--- src/rtl/uart_tx_fifo_param.sv ---
// UART transmitter fed by a DEPTH-entry FIFO; frames go out back-to-back while data is queued.
// Optional parity bit is enabled with `define UART_PARITY_EN.
module uart_tx_fifo_param #(
  parameter int unsigned CLKS_PER_BIT = 87,
  parameter int unsigned DATA_BITS    = 8,
  parameter int unsigned STOP_BITS    = 1,
  parameter int unsigned DEPTH        = 8,
  parameter int unsigned PARITY_ODD   = 0
) (
  input  logic                     clk,
  input  logic                     i_Rst_L,
  input  logic                     i_TX_Data_Valid,
  input  logic [DATA_BITS-1:0]     i_TX_Byte,
  output logic                     o_TX_Ready,
  output logic [$clog2(DEPTH):0]   o_FIFO_Count,
  output logic                     o_Overflow,
  output logic                     o_TX_Active,
  output logic                     o_TX_Serial,
  output logic                     o_TX_Done
);

  localparam int unsigned PtrW  = $clog2(DEPTH);
  localparam int unsigned CntW  = PtrW + 1;
  localparam int unsigned BaudW = $clog2(CLKS_PER_BIT);

  localparam logic [BaudW-1:0] LastBaud = BaudW'(CLKS_PER_BIT - 1);
  localparam logic [3:0]       LastData = 4'(DATA_BITS - 1);
  localparam logic [3:0]       LastStop = 4'(STOP_BITS - 1);
  localparam logic [CntW-1:0]  Full     = CntW'(DEPTH);

  localparam logic [2:0] StIdle   = 3'd0;
  localparam logic [2:0] StStart  = 3'd1;
  localparam logic [2:0] StData   = 3'd2;
  localparam logic [2:0] StParity = 3'd3;
  localparam logic [2:0] StStop   = 3'd4;

  if (CLKS_PER_BIT < 2 || DATA_BITS < 5 || DATA_BITS > 9 || STOP_BITS < 1 || STOP_BITS > 2 ||
      DEPTH < 2 || (DEPTH & (DEPTH - 1)) != 0 || PARITY_ODD > 1) begin : g_bad_params
    $error("uart_tx_fifo_param: illegal parameter combination");
  end

  logic [DATA_BITS-1:0] mem [DEPTH];
  logic [PtrW-1:0]      wr_ptr_q, rd_ptr_q;
  logic [CntW-1:0]      count_q, count_d;
  logic                 ready_q, ovf_q;

  logic [2:0]           state_q, state_d;
  logic [BaudW-1:0]     baud_q, baud_d;
  logic [3:0]           bit_cnt_q, bit_cnt_d;
  logic [DATA_BITS-1:0] shift_q, shift_d;
  logic                 serial_q, serial_d;
  logic                 active_q, active_d;
  logic                 done_q, done_d;
  logic                 push, pop, bit_end;
`ifdef UART_PARITY_EN
  logic                 parity_q, parity_d;
`endif

  assign push    = i_TX_Data_Valid && ready_q;
  assign bit_end = (baud_q == LastBaud);

  always_comb begin
    state_d   = state_q;
    baud_d    = (state_q == StIdle || bit_end) ? '0 : baud_q + 1'b1;
    bit_cnt_d = bit_cnt_q;
    shift_d   = shift_q;
    serial_d  = serial_q;
    active_d  = active_q;
    done_d    = 1'b0;
    pop       = 1'b0;
`ifdef UART_PARITY_EN
    parity_d  = parity_q;
`endif
    case (state_q)
      StIdle: pop = (count_q != '0);
      StStart: begin
        if (bit_end) begin
          state_d   = StData;
          bit_cnt_d = '0;
          serial_d  = shift_q[0];
        end
      end
      StData: begin
        if (bit_end) begin
          if (bit_cnt_q == LastData) begin
`ifdef UART_PARITY_EN
            state_d  = StParity;
            serial_d = parity_q;
`else
            state_d   = StStop;
            serial_d  = 1'b1;
            bit_cnt_d = '0;
`endif
          end else begin
            bit_cnt_d = bit_cnt_q + 4'd1;
            shift_d   = shift_q >> 1;
            serial_d  = shift_q[1];
          end
        end
      end
`ifdef UART_PARITY_EN
      StParity: begin
        if (bit_end) begin
          state_d   = StStop;
          serial_d  = 1'b1;
          bit_cnt_d = '0;
        end
      end
`endif
      StStop: begin
        if (bit_end) begin
          if (bit_cnt_q == LastStop) begin
            done_d = 1'b1;
            // Chain straight into the next start bit when data is waiting.
            if (count_q != '0) begin
              pop = 1'b1;
            end else begin
              state_d  = StIdle;
              active_d = 1'b0;
              serial_d = 1'b1;
            end
          end else begin
            bit_cnt_d = bit_cnt_q + 4'd1;
          end
        end
      end
      default: state_d = StIdle;
    endcase
    if (pop) begin
      state_d  = StStart;
      serial_d = 1'b0;
      active_d = 1'b1;
      shift_d  = mem[rd_ptr_q];
`ifdef UART_PARITY_EN
      parity_d = (^mem[rd_ptr_q]) ^ (PARITY_ODD != 0);
`endif
    end
  end

  always_comb begin
    count_d = count_q;
    case ({push, pop})
      2'b10:   count_d = count_q + 1'b1;
      2'b01:   count_d = count_q - 1'b1;
      default: count_d = count_q;
    endcase
  end

  // Storage is not reset; only the pointers define what is valid.
  always_ff @(posedge clk) begin
    if (push) mem[wr_ptr_q] <= i_TX_Byte;
  end

  always_ff @(posedge clk or negedge i_Rst_L) begin
    if (!i_Rst_L) begin
      wr_ptr_q  <= '0;
      rd_ptr_q  <= '0;
      count_q   <= '0;
      ready_q   <= 1'b1;
      ovf_q     <= 1'b0;
      state_q   <= StIdle;
      baud_q    <= '0;
      bit_cnt_q <= '0;
      shift_q   <= '0;
      serial_q  <= 1'b1;
      active_q  <= 1'b0;
      done_q    <= 1'b0;
`ifdef UART_PARITY_EN
      parity_q  <= 1'b0;
`endif
    end else begin
      if (push) wr_ptr_q <= wr_ptr_q + 1'b1;
      if (pop)  rd_ptr_q <= rd_ptr_q + 1'b1;
      count_q   <= count_d;
      ready_q   <= (count_d != Full);
      if (i_TX_Data_Valid && !ready_q) ovf_q <= 1'b1;
      state_q   <= state_d;
      baud_q    <= baud_d;
      bit_cnt_q <= bit_cnt_d;
      shift_q   <= shift_d;
      serial_q  <= serial_d;
      active_q  <= active_d;
      done_q    <= done_d;
`ifdef UART_PARITY_EN
      parity_q  <= parity_d;
`endif
    end
  end

  assign o_TX_Ready   = ready_q;
  assign o_FIFO_Count = count_q;
  assign o_Overflow   = ovf_q;
  assign o_TX_Active  = active_q;
  assign o_TX_Serial  = serial_q;
  assign o_TX_Done    = done_q;

endmodule
--- config.mk ---
export PLATFORM = ihp-sg13g2
export DESIGN_NAME = uart_tx_fifo_param
export DESIGN_NICKNAME = d
export VERILOG_FILES = /design/src/rtl/uart_tx_fifo_param.sv
export SDC_FILE = /design/constraint.sdc
export NUM_CORES = 1
export LEC_CHECK = 0
export ABC_AREA = 1
export CORE_MARGIN = 20
export CORE_UTILIZATION = 25
export CTS_CLUSTER_DIAMETER = 150
export CTS_CLUSTER_SIZE = 5
export DETAILED_ROUTE_END_ITERATION = 16
export DONT_BUFFER_PORTS = 1
export PLACE_DENSITY_LB_ADDON = 0.1
export SLEW_MARGIN = 20
export SYNTH_ARGS = -nofsm -noshare
export SYNTH_HDL_FRONTEND = slang
export SYNTH_SLANG_ARGS = --single-unit
--- constraint.sdc ---
create_clock -name clk -period 1.4 [get_ports clk]
set_input_delay 0.28 -clock clk [delete_from_list [all_inputs] [get_ports clk]]
set_output_delay 0.28 -clock clk [all_outputs]
set_load 0.01 [all_outputs]
Word level (Yosys, flattened, before mapping)
Memory sizes are Yosys's and may differ from the RTL's.
Index checks and enable logic that the tools add are counted.
Widths: inputs -> output; s select.
{"block": "totals", "ff_bits": 37, "ram_bits": 64, "in_bits": 11, "output_inout_bits": 9, "word_cells": 100, "memories": 1}
{"block": "op_classes", "addsub": 6, "eq_ne": 21, "mux": 42, "n_reduce_logical": 18}
{"memory": "mem", "depth": 8, "width": 8, "read_ports": 1, "rd_clocked_by_memory_dff": 0, "wr": 1, "line": "42", "rtl": "logic [DATA_BITS-1:0] mem [DEPTH];"}
{"operator": "$mux 8", "count": 4}
{"operator": "$mux 3", "count": 7}
{"operator": "$mux 1", "count": 20}
{"operator": "$mux 4", "count": 5}
{"operator": "$ne 3x3->1 const B", "count": 6}
{"operator": "$ne 2x2->1 const B", "count": 7}
{"operator": "$pmux 3 s4", "count": 1}
{"operator": "$pmux 4 s3", "count": 1}
{"operator": "$add 4x1->4 const B", "count": 2}
{"operator": "$pmux 4 s2", "count": 1}
{"operator": "$reduce_bool 2->1", "count": 4}
{"operator": "$reduce_bool 4->1", "count": 2}
{"operator": "$add 7x1->7 const B", "count": 1}
{"operator": "$eq 7x7->1 const B", "count": 1}
{"operator": "$mux 7", "count": 1}
{"operator": "$reduce_and 7->1", "count": 1}
{"operator": "$add 3x1->3 const B", "count": 2}
{"operator": "$reduce_and 6->1", "count": 1}
{"operator": "$reduce_and 5->1", "count": 1}
{"operator": "$eq 4x3->1 const B", "count": 1}
{"operator": "$logic_not 4->1", "count": 1}
{"operator": "$ne 4x4->1 const B", "count": 1}
{"operator": "$reduce_and 4->1", "count": 1}
{"operator": "$sub 4x1->4 const B", "count": 1}
{"operator": "13 further kinds", "count": 14}

Logic depth before layout (Yosys ltp)
Gate-level depths: netlist (run 1).
{"block": "depth", "word_depth": 8, "mapped_depth": 14, "ltp_nobuf": 13}

Least setup slack after synthesis (run 1)
No wires, ideal clock.
{"block": "synth_path", "path_kind": "register to register", "startpoint": "reg count_q[1], in the netlist o_FIFO_Count[1]", "endpoint": "reg state_q[1]", "setup_time_ns": 0.123, "arrival_time_ns": 1.072, "t_required_ns": 1.277, "setup_slack_ns": 0.205, "stages_incl_launch_ff": 11, "n_path_buf": 1, "synth_period_minus_slack_ns": 1.195, "cell_sequence": "dfrbpq_1 nor2_2 nand3_1 nand3_1 nand2_2 buf_8 o21ai_1 a21oi_2 nor2_2 nor2_1 a21oi_1"}
{"block": "synth_between", "elab_chain_len": 7, "elab_cells_between_ends": 14, "cone_classes": "eq/ne (7); mux (5); reduce/logical (2)"}
{"item": "start, declared", "line": "44", "rtl": "logic [CntW-1:0] count_q, count_d;"}
{"item": "start signal, assigned", "line": "174", "rtl": "count_q <= count_d;"}
{"item": "$reduce_bool 4->1 *", "line": "75, 115"}
{"item": "$mux 1", "line": "115", "rtl": "if (count_q != '0) begin"}
{"item": "$mux 1", "line": "112", "rtl": "if (bit_cnt_q == LastStop) begin"}
{"item": "$mux 1", "line": "111", "rtl": "if (bit_end) begin"}
{"item": "$pmux 1 s2", "line": "74", "rtl": "case (state_q)"}
{"item": "$ne 3x3->1 (no source line) / $ne 2x2->1 (equally long branches)"}
{"item": "$reduce_and 7->1 (no source line)"}
{"item": "end signal, assigned", "line": "161", "rtl": "state_q <= StIdle;"}
{"item": "end signal, assigned", "line": "177", "rtl": "state_q <= state_d;"}
{"item": "end, declared", "line": "47", "rtl": "logic [2:0] state_q, state_d;"}
Every way passes the cells marked *; elsewhere a longest branch is shown, timed or not.
A chain may end at the register's enable or synchronous reset.

Worst setup path in the final report (run 1)
{"block": "layout_path", "startpoint": "reg baud_q[6]", "endpoint": "reg ready_q, in the netlist o_TX_Ready"}
{"block": "layout_between", "elab_chain_len": 6, "elab_cells_between_ends": 7, "cone_classes": "eq/ne (4); mux (3)"}
{"item": "start, declared", "line": "48", "rtl": "logic [BaudW-1:0] baud_q, baud_d;"}
{"item": "start signal, assigned", "line": "178", "rtl": "baud_q <= baud_d;"}
{"item": "$eq 7x7->1 *", "line": "60", "rtl": "assign bit_end = (baud_q == LastBaud);"}
{"item": "$mux 1 *", "line": "111"}
{"item": "$pmux 1 s2 *", "line": "74"}
{"item": "$eq 2x1->1 / $eq 2x2->1 (equally long branches)", "line": "142", "rtl": "case ({push, pop})"}
{"item": "$pmux 4 s2 *", "line": "142"}
{"item": "$ne 4x4->1 *", "line": "175", "rtl": "ready_q <= (count_d != Full);"}
{"item": "end signal, assigned", "line": "175"}
{"item": "end, declared", "line": "45", "rtl": "logic ready_q, ovf_q;"}
Marked as above.

==> flow_summary.json, run 1 <==
{
  "die-area_sq_mm": 0.0513,
  "taps": 0,
  "fin_tns_setup_ns": 0,
  "multi_input_area_sq_mm": 0.00320,
  "drt.antenna.violating_nets": 0,
  "drv_cap": 0,
  "post_dp_cell_area_sq_mm": 0.00935,
  "fin_crit_sh_pct": 90.7,
  "synth.distinct_cells": 29,
  "slew_viol_final": 0,
  "powerDensity_mw_per_mm2": 935,
  "path_class": "flip-flop to flip-flop",
  "cts_made_buffers": 17,
  "tritoncts": "built",
  "syn_area_sq_mm": 0.00871,
  "drive_gt1_share_pct": 8.81,
  "cellLeakagePower_nw": 1520,
  "regArea_sq_mm": 0.00495,
  "violations": "fanout limit",
  "cts_hold_buf": 0,
  "drt_wl_total_um": 16400,
  "fillers": 2248,
  "dr.pass1.iters": 4,
  "yosysTopAreaCellShare_pct": 56.8,
  "grt.total_usage_pct": 4.47,
  "initial_core_util_pct": 25.8,
  "r2r_slack_ns": 0.13,
  "path_max_fanout": 6,
  "clock_sinks": 101,
  "io_buffer_count": 0,
  "yosysSeqAreaShare_pct": 56.8,
  "cp.arrival_ns": 1.44,
  "dp_hpwl_um": 12300,
  "yosys_warnings": 1,
  "vias": 3669,
  "rr_worst_depth": 11,
  "status": "finished, violations left",
  "fin_skew_ns": 0.00467,
  "synthToLayoutAreaGrowth_pct": 17.3,
  "worst_pin_slew_ns": 0.313,
  "grt_start_max_net_pins": 38,
  "core_sq_mm": 0.0338,
  "antenna_found_initial": 0,
  "setup_viol": 0,
  "nNetsFinal": 649,
  "grt_first_pass_wirelength_um": 25400,
  "grt_setup_unrepaired": "true",
  "irDropWorstVdd_uv": 7530,
  "antennaDiodeCount": 0,
  "slew_headroom_pct": 87.5,
  "finalPower_mw": 9.55,
  "drv_fanout": 1,
  "layout_commonest_cell": "dfrbpq_1",
  "final_cell_mix": "101 x dfrbpq_1, 90 x nand2_1, 77 x o21ai_1",
  "grt-ovfl-total": 0,
  "regToRegStartpoint": "baud_q[6]",
  "clk_path_buf_depth": 2,
  "r2r_end": "o_TX_Ready",
  "post_drt_via_cell_ratio": 5.67,
  "htree_levels": 4,
  "route.detailed.drc": 0,
  "fmax_mhz": 787,
  "syn_avg_cell_area_sq_um": 16.3,
  "synth_area_leader_cell": "dfrbpq_1",
  "startpoint_type": "flip-flop",
  "gp_congestion": 0.466,
  "clk_pin_slew_ns": 0.03,
  "period_needed_ns": 1.27,
  "yosys_register_bits": 101,
  "wire_per_inst_um": 25.3,
  "grt_pass1_vias": 3856,
  "io_pins": 20,
  "die_x_um": 227,
  "wl_metal3_um": 7700,
  "root_buffer": "buf_8",
  "hold_path.class": "primary input to async pin",
  "die_h_um": 227,
  "postLayoutCellArea_sq_mm": 0.0102,
  "yosys-top-cells-area": "dfrbpq_1 57%, o21ai_1 8.0%, nand2_1 7.6%",
  "drtIter0Drc": 170,
  "wl_metal2_um": 8560,
  "final-hold-violation-count": 0,
  "worst_ep_required_time_ns": 1.57,
  "dr_wl_metal4_um": 111,
  "synth_cells": 533,
  "worstSetupEndpointType": "flip-flop",
  "rows": 48,
  "clk_latency_ns": 0.30
}
## layer usage
metal / vias up / track usage [%] / part of all wire [%]
Metal1: 2009 / - / -
Metal2: 1638 / 10.4 / 52
Metal3: 22 / 7.74 / 47
Metal4: 0 / 0 / 0.68
Metal5: - / 0 / 0
## per-stage QoR
stage / util [%] / instances / hold slack [ns] / worst slack [ns]
6_report: 30.2 / 647 / 0.0756 / 0.130
4_1_cts: 30.1 / 644 / 0.0501 / 0.0483
3_5_place_dp: 27.7 / 616 / 0.279 / -0.00355
3_3_place_gp: 27.7 / 616 / 0.277 / 0.0190
2_1_floorplan: - / 596 / 0.259 / 0.205
5_1_grt: 30.2 / 647 / 0.0443 / -0.00127
## report_power, final
group	internal (mW)	switching (mW)
sequential	5.19	0.302
clock	1.74	0.912
combinational	0.601	0.813
total	7.53	2.03
## sequential cells by signal, indices dropped and copies added, names as in the netlist
name	cells
baud_q	7
bit_cnt_q	4
mem	64
o_FIFO_Count	4
o_Overflow	1
o_TX_Active	1
o_TX_Done	1
o_TX_Ready	1
o_TX_Serial	1
rd_ptr_q	3
shift_q	8
state_q	3
wr_ptr_q	3
## final cells by class
type / instances / share of cell area (%)
sequential: 101 / 48.4
multi-input combinational: 349 / 31.3
clock buffer: 17 / 7.34
timing repair buffer: 49 / 4.71
tie: 64 / 4.55
inverter: 56 / 3.04
clock inverter: 11 / 0.586
## critical path, cell delays in order, from the launching register on
cell and delay (ns):
dfrbpq_1 0.20, inv_1 0.07, nor2_1 0.06, nand2_1 0.06, nor2_1 0.10, nand3_1 0.11
nand2_2 0.09, nand3_1 0.11, nand2_1 0.05, nand2_1 0.06, xnor2_1 0.12, nor3_1 0.11
## cells by family (layout without fill, tap and decap cells)
family / Yosys count / in the layout / share of synthesized area [%]
other: 1 / 64 / 0.0834
XOR/XNOR: 8 / 8 / 1.33
AO/OA/AOI/OAI: 136 / 136 / 15.3
flip-flops: 101 / 101 / 56.8
AND/OR/NAND/NOR: 197 / 197 / 18.3
buffers and inverters: 82 / 133 / 6.46
multiplexers: 8 / 8 / 1.67
## Yosys cell counts, drive strengths merged
| master | count |
|---|---|
| dfrbpq | 101 |
| nand2 | 96 |
| o21ai | 77 |
| inv | 56 |
| nor2 | 44 |
| a21oi | 37 |
| buf | 26 |
| nand3 | 26 |
| nor3 | 13 |
| a221oi | 12 |
| nand2b | 12 |
| mux2 | 8 |
| xnor2 | 7 |
| a21o | 5 |
| a22oi | 5 |
| nor2b | 3 |
| and2 | 1 |
| nand4 | 1 |
| nor4 | 1 |
| tiehi | 1 |
| xor2 | 1 |
## what timing repair did
item / 4_1_cts / 5_1_grt
setup endpoints to repair: 2 / 11
pin swaps: 0 / 1
resized for setup: 2 / 5
setup buffers: 0 / 3
## worst max path at each step
stage,start,end,slack (ns),depth (start not counted)
4_1_cts,bit_cnt_q[0],shift_q[2],0.05,10
2_1_floorplan,o_FIFO_Count[1],state_q[1],0.20,10
6_report,baud_q[6],o_TX_Ready,0.13,11
5_1_grt,baud_q[6],o_TX_Ready,-0.001,11
3_5_place_dp,bit_cnt_q[0],shift_q[6],-0.004,9
3_3_place_gp,bit_cnt_q[0],shift_q[6],0.02,9
Power figures use the tool's default switching activity.
==> run 2, diff against run 1 <==
==> constraint.sdc (replaced) <==
create_clock -name clk -period 1.6 [get_ports clk]
set_input_delay 0.32 -clock clk [delete_from_list [all_inputs] [get_ports clk]]
set_output_delay 0.32 -clock clk [all_outputs]
set_load 0.02 [all_outputs]
==> flow_summary.json, run 2 (synthesis gave the netlist of run 1 again) <==
{
  "status": "finished, violations left",
  "drt.antenna.violating_nets": 0,
  "worstSetupEndpointType": "flip-flop",
  "rr_worst_depth": 13,
  "pre_cts_slack_ns": 0.0674,
  "dr_wl_metal4_um": 67,
  "cts_resized": 0,
  "reg_top3": "mem (64), shift_q (8), baud_q (7)",
  "die-area_sq_mm": 0.0513,
  "grt.total_usage_pct": 4.63,
  "setup_ws_ns": 0.196,
  "clk_latency_ns": 0.30,
  "antennaDiodeCount": 0,
  "grt_setup_unrepaired": "false",
  "utilization_pct": 29.8,
  "cellLeakagePower_nw": 1520,
  "path_class": "flip-flop to flip-flop",
  "grt_pass1_vias": 3889,
  "clk_pin_slew_ns": 0.03,
  "drv_cap": 0,
  "hold_path.class": "primary input to async pin",
  "wire_per_inst_um": 26.4,
  "cts_made_buffers": 17,
  "gp_congestion": 0.465,
  "io_pins": 20,
  "cp_common_cell": "nand2_1",
  "largest-register": "mem",
  "cp_top_family": "simple AND/OR/NAND/NOR gates",
  "vias": 3741,
  "nNetsFinal": 646,
  "drv_fanout": 1,
  "dp_hpwl_um": 12500,
  "powerDensity_mw_per_mm2": 828,
  "htree_levels": 4,
  "fin_crit_sh_pct": 87.7,
  "cp.arrival_ns": 1.57,
  "drt_wl_total_um": 17000,
  "clock_sinks": 101,
  "slew_headroom_pct": 85.6,
  "tritoncts": "built",
  "wl_metal2_um": 8740,
  "startpoint_type": "flip-flop",
  "slowest_stage": "dfrbpq_1",
  "synthToLayoutAreaGrowth_pct": 15.8,
  "route.detailed.drc": 0,
  "worst_ep_required_time_ns": 1.77,
  "final-hold-violation-count": 0,
  "fmax_mhz": 712,
  "drive_gt1_share_pct": 6.68,
  "irDropWorstVdd_uv": 15700,
  "fin_tns_setup_ns": 0,
  "taps": 0,
  "final_cells": 644,
  "grt-ovfl-total": 0,
  "largest_reg_flops": 64,
  "setup_viol": 0,
  "die_h_um": 227,
  "finalPower_mw": 8.35,
  "grt_start_max_net_pins": 38,
  "path_max_fanout": 6,
  "path_buf_inv": 2,
  "violations": "fanout limit",
  "core_sq_mm": 0.0338,
  "final_cell_mix": "101 x dfrbpq_1, 91 x nand2_1, 77 x o21ai_1",
  "die_x_um": 227,
  "clk_path_buf_depth": 2,
  "layout_commonest_cell": "dfrbpq_1",
  "crit_cells": 13,
  "slew_viol_final": 0,
  "worst_pin_slew_ns": 0.362,
  "initial_core_util_pct": 25.8,
  "fin_skew_ns": 0.00357,
  "highest_layer": "Metal4",
  "dp_cells": 613,
  "antenna_found_initial": 0,
  "rows": 48,
  "root_buffer": "buf_8",
  "grt_first_pass_wirelength_um": 26600,
  "drtIter0Drc": 119,
  "post_drt_via_cell_ratio": 5.81,
  "crit_path_cell_trace": "nor2_1 > nand2_1 > nor2_2 > nand2_1 > nand2_1 > nand2_2 > buf_1 > buf_2 > a21oi_1 > o21ai_1 > o21ai_1 > nand2_1 > o21ai_1",
  "io_buffer_count": 0,
  "dr.pass1.iters": 4,
  "period_needed_ns": 1.40,
  "cpPeakStageDelay_ns": 0.20,
  "wl_metal3_um": 8190
}
-- run 2: changes by cell type in the layout (fill, tap and decap cells not counted), sizes merged --
cell  change
buf       -3
-- run 2: layer usage --
layer | vias to the layer above | track usage [%]
Metal1 | 2002 | -
Metal2 | 1725 | 10.6
Metal3 | 14 | 8.16
Metal4 | 0 | 0
Metal5 | - | 0
-- run 2: path summary, 6_finish.rpt --
check,endpoint,slack [ns],from
max,shift_q[1],0.20,bit_cnt_q[0]
min,o_FIFO_Count[3],0.12,i_Rst_L
max reg2reg,shift_q[1],0.20,bit_cnt_q[0]
min reg2reg,mem[0][1],0.29,mem[0][1]
max in group asynchronous,rd_ptr_q[1],1.45,i_Rst_L
min in group clk,mem[7][3],0.12,i_TX_Byte[3]
-- run 2: worst register-to-register path, delay by kind of cell, from the launching register on --
kind	cells	stage delay [ns]
buffers and inverters	2	0.22
AND/OR/NAND/NOR	7	0.61
flip-flops	1	0.20
AO/OA/AOI/OAI	4	0.24
-- run 2: layout make-up --
| type | instances | area, sq um |
|---|---|---|
| clock inverters | 11 | 59.9 |
| repair buffers | 46 | 365 |
| clock buffers | 17 | 749 |
| fillers | 2306 | 23700 |
| flip-flops and latches | 101 | 4950 |
| multi-input cells | 349 | 3190 |
| tie cells | 64 | 464 |
| inverters | 56 | 310 |
-- run 2: where the power goes --
part,switching (mW),internal (mW)
registers,0.288,4.54
clock network,0.793,1.52
logic,0.721,0.485
total,1.80,6.54
-- run 2: through the flow --
step,cell area [sq um],hold WS (ns)
after floorplan,9160,0.259
after global placement,9250,0.276
after detailed placement,9250,0.280
after CTS,10100,0.0976
after global routing,10100,0.0978
final,10100,0.118
-- run 2: timing repair --
action                                 CTS  global route
endpoints found under the hold margin    0             0
setup endpoints to repair                0             1
setup buffers                            0             3
hold buffers                             0             0
